$ cat config.mk
export PLATFORM = ihp-sg13g2
export DESIGN_NAME = multi_channel_edge_detector_flat
export DESIGN_NICKNAME = d
export VERILOG_FILES = /design/src/rtl/edge_detect_pkg.sv /design/src/rtl/multi_channel_edge_detector_if.sv /design/src/rtl/edge_detect_channel.sv /design/src/rtl/multi_channel_edge_detector.sv /design/src/flat_wrapper.sv
export SDC_FILE = /design/constraint.sdc
export NUM_CORES = 1
export LEC_CHECK = 0
export ABC_AREA = 0
export BUFFER_PORTS_ARGS = -buffer_cell sg13g2_buf_2
export CORE_AREA = 18 18 81 84
export CTS_CLUSTER_DIAMETER = 200
export CTS_CLUSTER_SIZE = 4
export DETAILED_ROUTE_END_ITERATION = 6
export DIE_AREA = 0 0 99 102
export PLACE_DENSITY = 0.7
export SLEW_MARGIN = 25
export SYNTH_ARGS = -nofsm -noshare
export SYNTH_HDL_FRONTEND = slang
export SYNTH_SLANG_ARGS = --single-unit
$ cat constraint.sdc
create_clock -name clk -period 2 [get_ports clk]
set_clock_uncertainty 0.1 [all_clocks]
set_input_delay 0.4 -clock clk [delete_from_list [all_inputs] [get_ports clk]]
set_output_delay 0.4 -clock clk [all_outputs]
set_load 0.01 [all_outputs]
$ cat src/rtl/edge_detect_pkg.sv
// Shared types for the multi-channel edge detector: channel modes, FSM states
// and the stability-counter width helper.
package edge_detect_pkg;

    typedef enum logic [1:0] {
        MODE_OFF  = 2'b00,
        MODE_RISE = 2'b01,
        MODE_FALL = 2'b10,
        MODE_BOTH = 2'b11
    } mode_t;

    typedef enum logic {
        S_LOW  = 1'b0,
        S_HIGH = 1'b1
    } state_t;

    // A one-sample filter still needs a 1-bit counter to keep the logic uniform.
    function automatic int cnt_width(input int stable_cycles);
        return (stable_cycles > 1) ? $clog2(stable_cycles) : 1;
    endfunction

endpackage

$ cat src/rtl/multi_channel_edge_detector_if.sv
// Channel bus of the edge detector: raw inputs and controls in, filtered
// levels, pulses and sticky flags out.
interface multi_channel_edge_detector_if #(
    parameter int CHANNELS = 4
);
    logic [CHANNELS-1:0]   in;
    logic [2*CHANNELS-1:0] mode;
    logic [CHANNELS-1:0]   event_clr;
    logic [CHANNELS-1:0]   level;
    logic [CHANNELS-1:0]   out;
    logic [CHANNELS-1:0]   event_flag;
    logic                  any_event;

    modport master (
        output in, mode, event_clr,
        input  level, out, event_flag, any_event
    );

    modport slave (
        input  in, mode, event_clr,
        output level, out, event_flag, any_event
    );
endinterface

$ cat src/rtl/edge_detect_channel.sv
// One channel: glitch-filter FSM, stretched edge pulse and sticky event flag.
// flag_d_o exposes the next flag so the top can register any_event in step.
module edge_detect_channel
    import edge_detect_pkg::*;
#(
    parameter int STABLE_CYCLES = 1,
    parameter int PULSE_LEN     = 1
) (
    input  logic  clk,
    input  logic  rst,
    input  logic  in_i,
    input  mode_t mode_i,
    input  logic  clr_i,
    output logic  level_o,
    output logic  out_o,
    output logic  flag_o,
    output logic  flag_d_o
);
    localparam int CW = cnt_width(STABLE_CYCLES);
    localparam int PW = $clog2(PULSE_LEN + 1);
    localparam logic [CW-1:0] CNT_MAX    = CW'(STABLE_CYCLES - 1);
    localparam logic [PW-1:0] PULSE_LOAD = PW'(PULSE_LEN);

    state_t          state_q, state_d;
    logic [CW-1:0]   cnt_q, cnt_d;
    logic [PW-1:0]   pcnt_q, pcnt_d;
    logic            flag_q, flag_d;
    logic            accept;
    logic            qual;

    // Count samples that disagree with the current level; any agreeing sample restarts.
    always_comb begin
        state_d = state_q;
        cnt_d   = cnt_q;
        accept  = 1'b0;
        if (in_i != (state_q == S_HIGH)) begin
            if (cnt_q == CNT_MAX) begin
                state_d = (state_q == S_HIGH) ? S_LOW : S_HIGH;
                cnt_d   = '0;
                accept  = 1'b1;
            end else begin
                cnt_d = cnt_q + 1'b1;
            end
        end else begin
            cnt_d = '0;
        end
    end

    always_comb begin
        qual = 1'b0;
        if (accept) begin
            if (state_q == S_LOW) qual = (mode_i == MODE_RISE) || (mode_i == MODE_BOTH);
            else                  qual = (mode_i == MODE_FALL) || (mode_i == MODE_BOTH);
        end
    end

    // Retrigger reloads rather than queues; set beats clear on the flag.
    always_comb begin
        pcnt_d = pcnt_q;
        if (qual)              pcnt_d = PULSE_LOAD;
        else if (pcnt_q != '0) pcnt_d = pcnt_q - 1'b1;
        flag_d = flag_q;
        if (qual)       flag_d = 1'b1;
        else if (clr_i) flag_d = 1'b0;
    end

    always_ff @(posedge clk) begin
        if (rst) begin
            state_q <= S_LOW;
            cnt_q   <= '0;
            pcnt_q  <= '0;
            flag_q  <= 1'b0;
        end else begin
            state_q <= state_d;
            cnt_q   <= cnt_d;
            pcnt_q  <= pcnt_d;
            flag_q  <= flag_d;
        end
    end

    assign level_o  = (state_q == S_HIGH);
    assign out_o    = (pcnt_q != '0);
    assign flag_o   = flag_q;
    assign flag_d_o = flag_d;

endmodule

$ cat src/rtl/multi_channel_edge_detector.sv
// Array of independent glitch-filtered edge detectors; the top only slices the
// per-channel mode field and registers the OR of all event flags.
module multi_channel_edge_detector
    import edge_detect_pkg::*;
#(
    parameter int CHANNELS      = 4,
    parameter int STABLE_CYCLES = 1,
    parameter int PULSE_LEN     = 1
) (
    input logic                         clk,
    input logic                         rst,
    multi_channel_edge_detector_if.slave bus
);
    logic [CHANNELS-1:0] flag_d;
    logic                any_event_q;

    for (genvar g = 0; g < CHANNELS; g++) begin : g_ch
        edge_detect_channel #(
            .STABLE_CYCLES (STABLE_CYCLES),
            .PULSE_LEN     (PULSE_LEN)
        ) u_ch (
            .clk      (clk),
            .rst      (rst),
            .in_i     (bus.in[g]),
            .mode_i   (mode_t'(bus.mode[2*g +: 2])),
            .clr_i    (bus.event_clr[g]),
            .level_o  (bus.level[g]),
            .out_o    (bus.out[g]),
            .flag_o   (bus.event_flag[g]),
            .flag_d_o (flag_d[g])
        );
    end

    // Built from next-state flags so it moves in the same cycle as event_flag.
    always_ff @(posedge clk) begin
        if (rst) any_event_q <= 1'b0;
        else     any_event_q <= |flag_d;
    end

    assign bus.any_event = any_event_q;

endmodule
$ cat src/flat_wrapper.sv
// flat-port wrapper written by rule: the top's interface ports become plain ports
module multi_channel_edge_detector_flat import edge_detect_pkg::*;
#(
    parameter int CHANNELS      = 4,
    parameter int STABLE_CYCLES = 1,
    parameter int PULSE_LEN     = 1
)
  (clk, rst, bus_in, bus_mode, bus_event_clr, bus_level, bus_out, bus_event_flag, bus_any_event);
  multi_channel_edge_detector_if #(.CHANNELS(CHANNELS)) bus_i ();
  input logic clk;
  input logic rst;
  input wire logic [$bits(bus_i.in)-1:0] bus_in;
  input wire logic [$bits(bus_i.mode)-1:0] bus_mode;
  input wire logic [$bits(bus_i.event_clr)-1:0] bus_event_clr;
  output wire logic [$bits(bus_i.level)-1:0] bus_level;
  output wire logic [$bits(bus_i.out)-1:0] bus_out;
  output wire logic [$bits(bus_i.event_flag)-1:0] bus_event_flag;
  output wire logic [$bits(bus_i.any_event)-1:0] bus_any_event;
  assign bus_i.in = bus_in;
  assign bus_i.mode = bus_mode;
  assign bus_i.event_clr = bus_event_clr;
  assign bus_level = bus_i.level;
  assign bus_out = bus_i.out;
  assign bus_event_flag = bus_i.event_flag;
  assign bus_any_event = bus_i.any_event;
  multi_channel_edge_detector #(.CHANNELS(CHANNELS), .STABLE_CYCLES(STABLE_CYCLES), .PULSE_LEN(PULSE_LEN)) u_core (.clk(clk), .rst(rst), .bus(bus_i));
endmodule
# Yosys cells after proc, flatten, opt, wreduce, memory -nomap -nowiden

Cells that the tools add are included.

Output and inout port bits: 13
Input bits: 18
Bits in registers: 17

Reductions and logical operators: 17
Bitwise logic cells: 8
Eq/ne operators: 16
Mux-type cells: 36
Add/sub/neg operators: 8

Operator list:

| operator              | count |
|---|---|
| $mux W1               | 36 |
| $eq A2 B2 Y1 const B  | 8 |
| $reduce_or A3 Y1      | 4 |
| $eq A2 B1 Y1 const B  | 4 |
| $logic_or A1 B1 Y1    | 8 |
| $not A1 Y1            | 8 |
| $reduce_and A2 Y1     | 4 |
| $add A1 B1 Y1 const B | 4 |
| $ne A1 B1 Y1          | 4 |
| $reduce_or A4 Y1      | 1 |
| $sub A1 B1 Y1 const B | 4 |

# Logic depth before layout (Yosys ltp)

Depth after elaboration: 6
Depth in mapped cells: 4
Depth with buffers taken out: 4

# Cells and area by module

A second synthesis with hierarchy kept.

Cells, all modules: 68
Area, all modules: 1333.6 µm²

By module, submodules not included:

| module                      | area each (µm²) | times used | cells each |
|---|---|---|---|
| edge_detect_channel         | 312.1           | 4          | 16 |
| multi_channel_edge_detector | 85.3            | 1          | 4 |

# Worst setup path before layout

OpenSTA, ideal clock, no wires.

Path type: input to register
Start point: input port bus_mode[5]
End point: register u_core.any_event_q (netlist: u_core.bus.any_event)
Arrival: 0.832 ns
Buffers on the path: 0
Setup slack: 0.941 ns
Stages: 4
Cell sequence: nor2b_1 -> a221oi_1 -> a21o_1 -> nand3b_1

Cells in the longest elaborated chain, start to end: 6
Elaborated cells between the ends (all ways): 9
Those cells by class: 3 x eq/ne; 3 x mux; 3 x reduce/logical

RTL lines:

| element                                      | line                                                 | source |
|---|---|---|
| from (decl)                                  | flat_wrapper.sv:13                                   | `input wire logic [$bits(bus_i.mode)-1:0] bus_mode;` |
| $eq A2 B1 Y1, or another cell as far along   | edge_detect_channel.sv:52                            | `if (state_q == S_LOW) qual = (mode_i == MODE_RISE) \|\| (mode_i == MODE_BOTH);` |
| $logic_or A1 B1 Y1, on equally long branches | edge_detect_channel.sv:52, edge_detect_channel.sv:53 |  |
| $mux W1 (*)                                  | edge_detect_channel.sv:52                            |  |
| $mux W1 (*)                                  | edge_detect_channel.sv:51                            | `if (accept) begin` |
| $mux W1 (*)                                  | edge_detect_channel.sv:63                            | `if (qual) flag_d = 1'b1;` |
| $reduce_or A4 Y1 (*)                         | multi_channel_edge_detector.sv:37                    | `else any_event_q <= \|flag_d;` |
| to (signal assigned)                         | multi_channel_edge_detector.sv:37                    |  |
| to (decl)                                    | multi_channel_edge_detector.sv:15                    | `logic any_event_q;` |

Every way passes the cells marked *; elsewhere a longest branch is shown, timed or not.
A chain may end at the register's enable or synchronous reset.

# Worst setup path after layout

Start point: input port bus_in[2]
End point: register u_core.any_event_q (netlist: u_core.bus.any_event)

Cells in the longest elaborated chain, start to end: 5

RTL lines:

| element          | line                              | source |
|---|---|---|
| from (decl)      | flat_wrapper.sv:12                | `input wire logic [$bits(bus_i.in)-1:0] bus_in;` |
| $ne A1 B1 Y1     | edge_detect_channel.sv:36         | `if (in_i != (state_q == S_HIGH)) begin` |
| $mux W1          | edge_detect_channel.sv:36         |  |
| $mux W1          | edge_detect_channel.sv:51         |  |
| $mux W1          | edge_detect_channel.sv:63         |  |
| $reduce_or A4 Y1 | multi_channel_edge_detector.sv:37 |  |

No other way between the ends.

==> run_results.csv <==
group,metric,value,unit
sta,setup_viol,0,
final_layout,syn2layout_area_growth,28.0,%
synth,synth_seq_area_share,60.6,%
clock_tree,post-cts-setup-buffers,0,
sta,rsz0062_at_grt,"no",
synth,synth_top_area_cell,"dfrbpq_1",
die,tapCellCount,0,
synth,syn_avg_cell_area,17.6,um2
synth,synthTopCellsByArea,"dfrbpq_1 61%, buf_1 6.9%, nor2b_1 5.9%, nand3b_1 4.6%, a21oi_1 4.0%",
die,core_area,0.00401,mm2
drt,drt_pass1_iterations,4,
clock_tree,root_buffer,"buf_2",
sta,finalHoldViolCount,0,
power,vdd_drop_max,1.94,mV
sta,finalCriticalPeriod,1.03,ns
drt,drtAntennaViolNets,0,
power,leakagePower,147,nW
hold_path,hold_path_depth,2,
sta,worstMarginPinSlew,0.208,ns
sta,fmax,0.975,GHz
die,rows,17,
drt,wl_per_cell,19.2,um
placement,port_buffers,30,
sta,max_slew_margin,91.7,%
worst_setup_path,critPathTopFamily,"compound AO/OA/AOI/OAI gates",
run_status,status,"finished, final reports clean",
die,io_pins,31,
grt,antenna_found_initial,0,
clock_tree,clock_latency,0.19,ns
clock_tree,clockBufferDepth,2,
worst_setup_path,crit_path_max_fanout,3,
clock_tree,clock_sinks,17,
die,fp.dieW,99,um
drt,post_drt_via_cell_ratio,4.58,
clock_tree,cts-buffers-inserted,5,
placement,place_inst,115,
final_layout,n_antenna_cell,0,
clock_tree,postCtsHoldBufs,0,
worst_setup_path,crit_chain,"buf_2, nor2b_1, a221oi_1, a21o_1, nand3b_1",
grt,grt_max_degree,9,
clock_tree,cts_resized,0,
hold_path,hp-class,"flip-flop to flip-flop",
final_layout,postLayoutCellArea,0.00176,mm2
sta,drv_fanout,0,
die,dieArea,0.0101,mm2
grt,grt_pass1_wl,3550,um
synth,netlist_area,0.00138,mm2
worst_setup_path,cp_slowest_cell,"a221oi_1",
clock_tree,cts.reportedPaths.clkPinSlew,0.05,ns
worst_setup_path,rr_worst_depth,4,
final_layout,nets,140,
drt,drt-total-wl,2360,um
worst_setup_path,crit_arrival,0.99,ns
power,power_density,375,mW/mm2
grt,first_global_vias,547,
drt,drt-initial-drc-count,8,
sta,period_share,51.3,%
drt,drc,0,
synth,syn_inst,78,
clock_tree,cts_tree,"done",
worst_setup_path,path_depth,5,
grt,overflow,0,
worst_setup_path,worstSetupPathType,"input pin to flip-flop",
die,initial_utilization,34.3,%
synth,synth_top_area_share,60.6,%
synth,ys_types,18,
worst_setup_path,critPathCaptureType,"flip-flop",
final_layout,fillers,256,
placement,placed_cell_area,0.00170,mm2
die,die_h,102,um
synth,ys_seq_elements,17,
worst_setup_path,cp_num_buf_inv,1,
grt,grt_use_total,3.46,%
clock_tree,htreeDepth,2,
placement,hpwl,1970,um
worst_setup_path,cpPeakStageDelay,0.21,ns
worst_setup_path,required,1.96,ns
final_layout,final_cells,123,
flow_run,cap_violations,0,
sta,finalSetupTns,0,ns
worst_setup_path,regToRegSetupSlack,1.03,ns
sta,drv_slew,0,
synth,synth-warning-count,1,
final_layout,drive_above_1_share,29.3,%
worst_setup_path,worstSetupStartpointType,"input pin",
placement,place_congestion,0.508,
drt,vias,563,
## cell type report
class | count | area [um2] | area share (%)
Tie cell | 21 | 152 | 8.66
Clock buffer | 5 | 45.4 | 2.58
Multi-Input combinational cell | 44 | 423 | 24.0
Sequential cell | 17 | 833 | 47.3
Clock inverter | 3 | 16.3 | 0.928
Inverter | 2 | 10.9 | 0.619
Timing Repair Buffer | 31 | 279 | 15.9
## cell usage in the layout (no fill, tap or decap)
| cell | Yosys | final |
|---|---|---|
| a221oi_1 | 2 | 2 |
| nand3b_1 | 5 | 5 |
| inv_1 | 2 | 5 |
| nand2b_1 | 4 | 4 |
| tielo | 1 | 4 |
| nor2b_1 | 9 | 9 |
| dfrbpq_1 | 17 | 17 |
| or2_1 | 1 | 1 |
| o21ai_1 | 1 | 1 |
| a21o_1 | 2 | 2 |
| and2_1 | 1 | 1 |
| buf_1 | 13 | 1 |
| buf_2 | 0 | 35 |
| and2_2 | 1 | 1 |
| a21oi_1 | 6 | 6 |
| tiehi | 1 | 17 |
| a22oi_1 | 2 | 2 |
| nand2_1 | 4 | 4 |
| nor2_1 | 6 | 6 |
## worst reg2reg max path: stages, from the launching register on
cell      delay [ns]
dfrbpq_1        0.21
nor2b_1         0.10
a221oi_1        0.21
a21o_1          0.16
nand3b_1        0.07
## logic make-up (layout without fill, tap and decap cells)
group           count (synthesis)  in the layout  synth area share (%)
other cells                     2             21                  1.06
compound gates                 13             13                  10.2
buf+inv                        15             41                  7.65
flops                          17             17                  60.6
simple gates                   31             31                  20.6
## per-stage QoR
stage | hold slack, ns | worst slack (ns) | utilization (%) | power, W
3_3_place_gp | 0.189 | 0.804 | 42.4 | 0.000535
6_report | 0.212 | 0.974 | 43.9 | 0.000660
5_1_grt | 0.241 | 0.932 | 43.9 | 0.000688
2_1_floorplan | 0.184 | 0.941 | - | 0.000514
4_1_cts | 0.215 | 0.975 | 43.9 | 0.000666
3_5_place_dp | 0.200 | 0.784 | 42.4 | 0.000537
## registers in the layout (all words and copies together) (netlist names)
register and count:
u_core.g_ch.u_ch.cnt_q 4, u_core.bus.any_event 1, u_core.g_ch.u_ch.out_o 4, u_core.g_ch.u_ch.flag_o 4, u_core.g_ch.u_ch.level_o 4
## routing by layer
| metal | GRT usage (%) | routed length, um |
|---|---|---|
| Metal2 | 8.79 | 1350 |
| Metal3 | 5.39 | 973 |
| Metal4 | 0 | 36 |
| Metal5 | 0 | 0 |
## Yosys cell counts (all sizes together)
library cell,n
a21o,2
a21oi,6
a221oi,2
a22oi,2
and2,2
buf,13
dfrbpq,17
inv,2
nand2,4
nand2b,4
nand3b,5
nor2,6
nor2b,9
o21ai,1
or2,1
tiehi,1
tielo,1
## where the power goes
part | internal (W) | switching, W | total, W
combinational | 0.0000270 | 0.0000232 | 0.0000502
sequential | 0.000474 | 0.00000588 | 0.000480
clock | 0.0000541 | 0.0000760 | 0.000130
## worst paths after layout
check                                                  end                                      from
setup / recovery           u_core.bus.any_event$_SDFF_PP0_                                 bus_in[2]
hold / removal    u_core.g_ch[1].u_ch.level_o$_SDFFE_PP0P_      u_core.g_ch[1].u_ch.cnt_q$_SDFF_PP0_
setup reg to reg           u_core.bus.any_event$_SDFF_PP0_  u_core.g_ch[2].u_ch.level_o$_SDFFE_PP0P_
hold reg to reg   u_core.g_ch[1].u_ch.level_o$_SDFFE_PP0P_      u_core.g_ch[1].u_ch.cnt_q$_SDFF_PP0_
(Power assumes the default switching activity.)
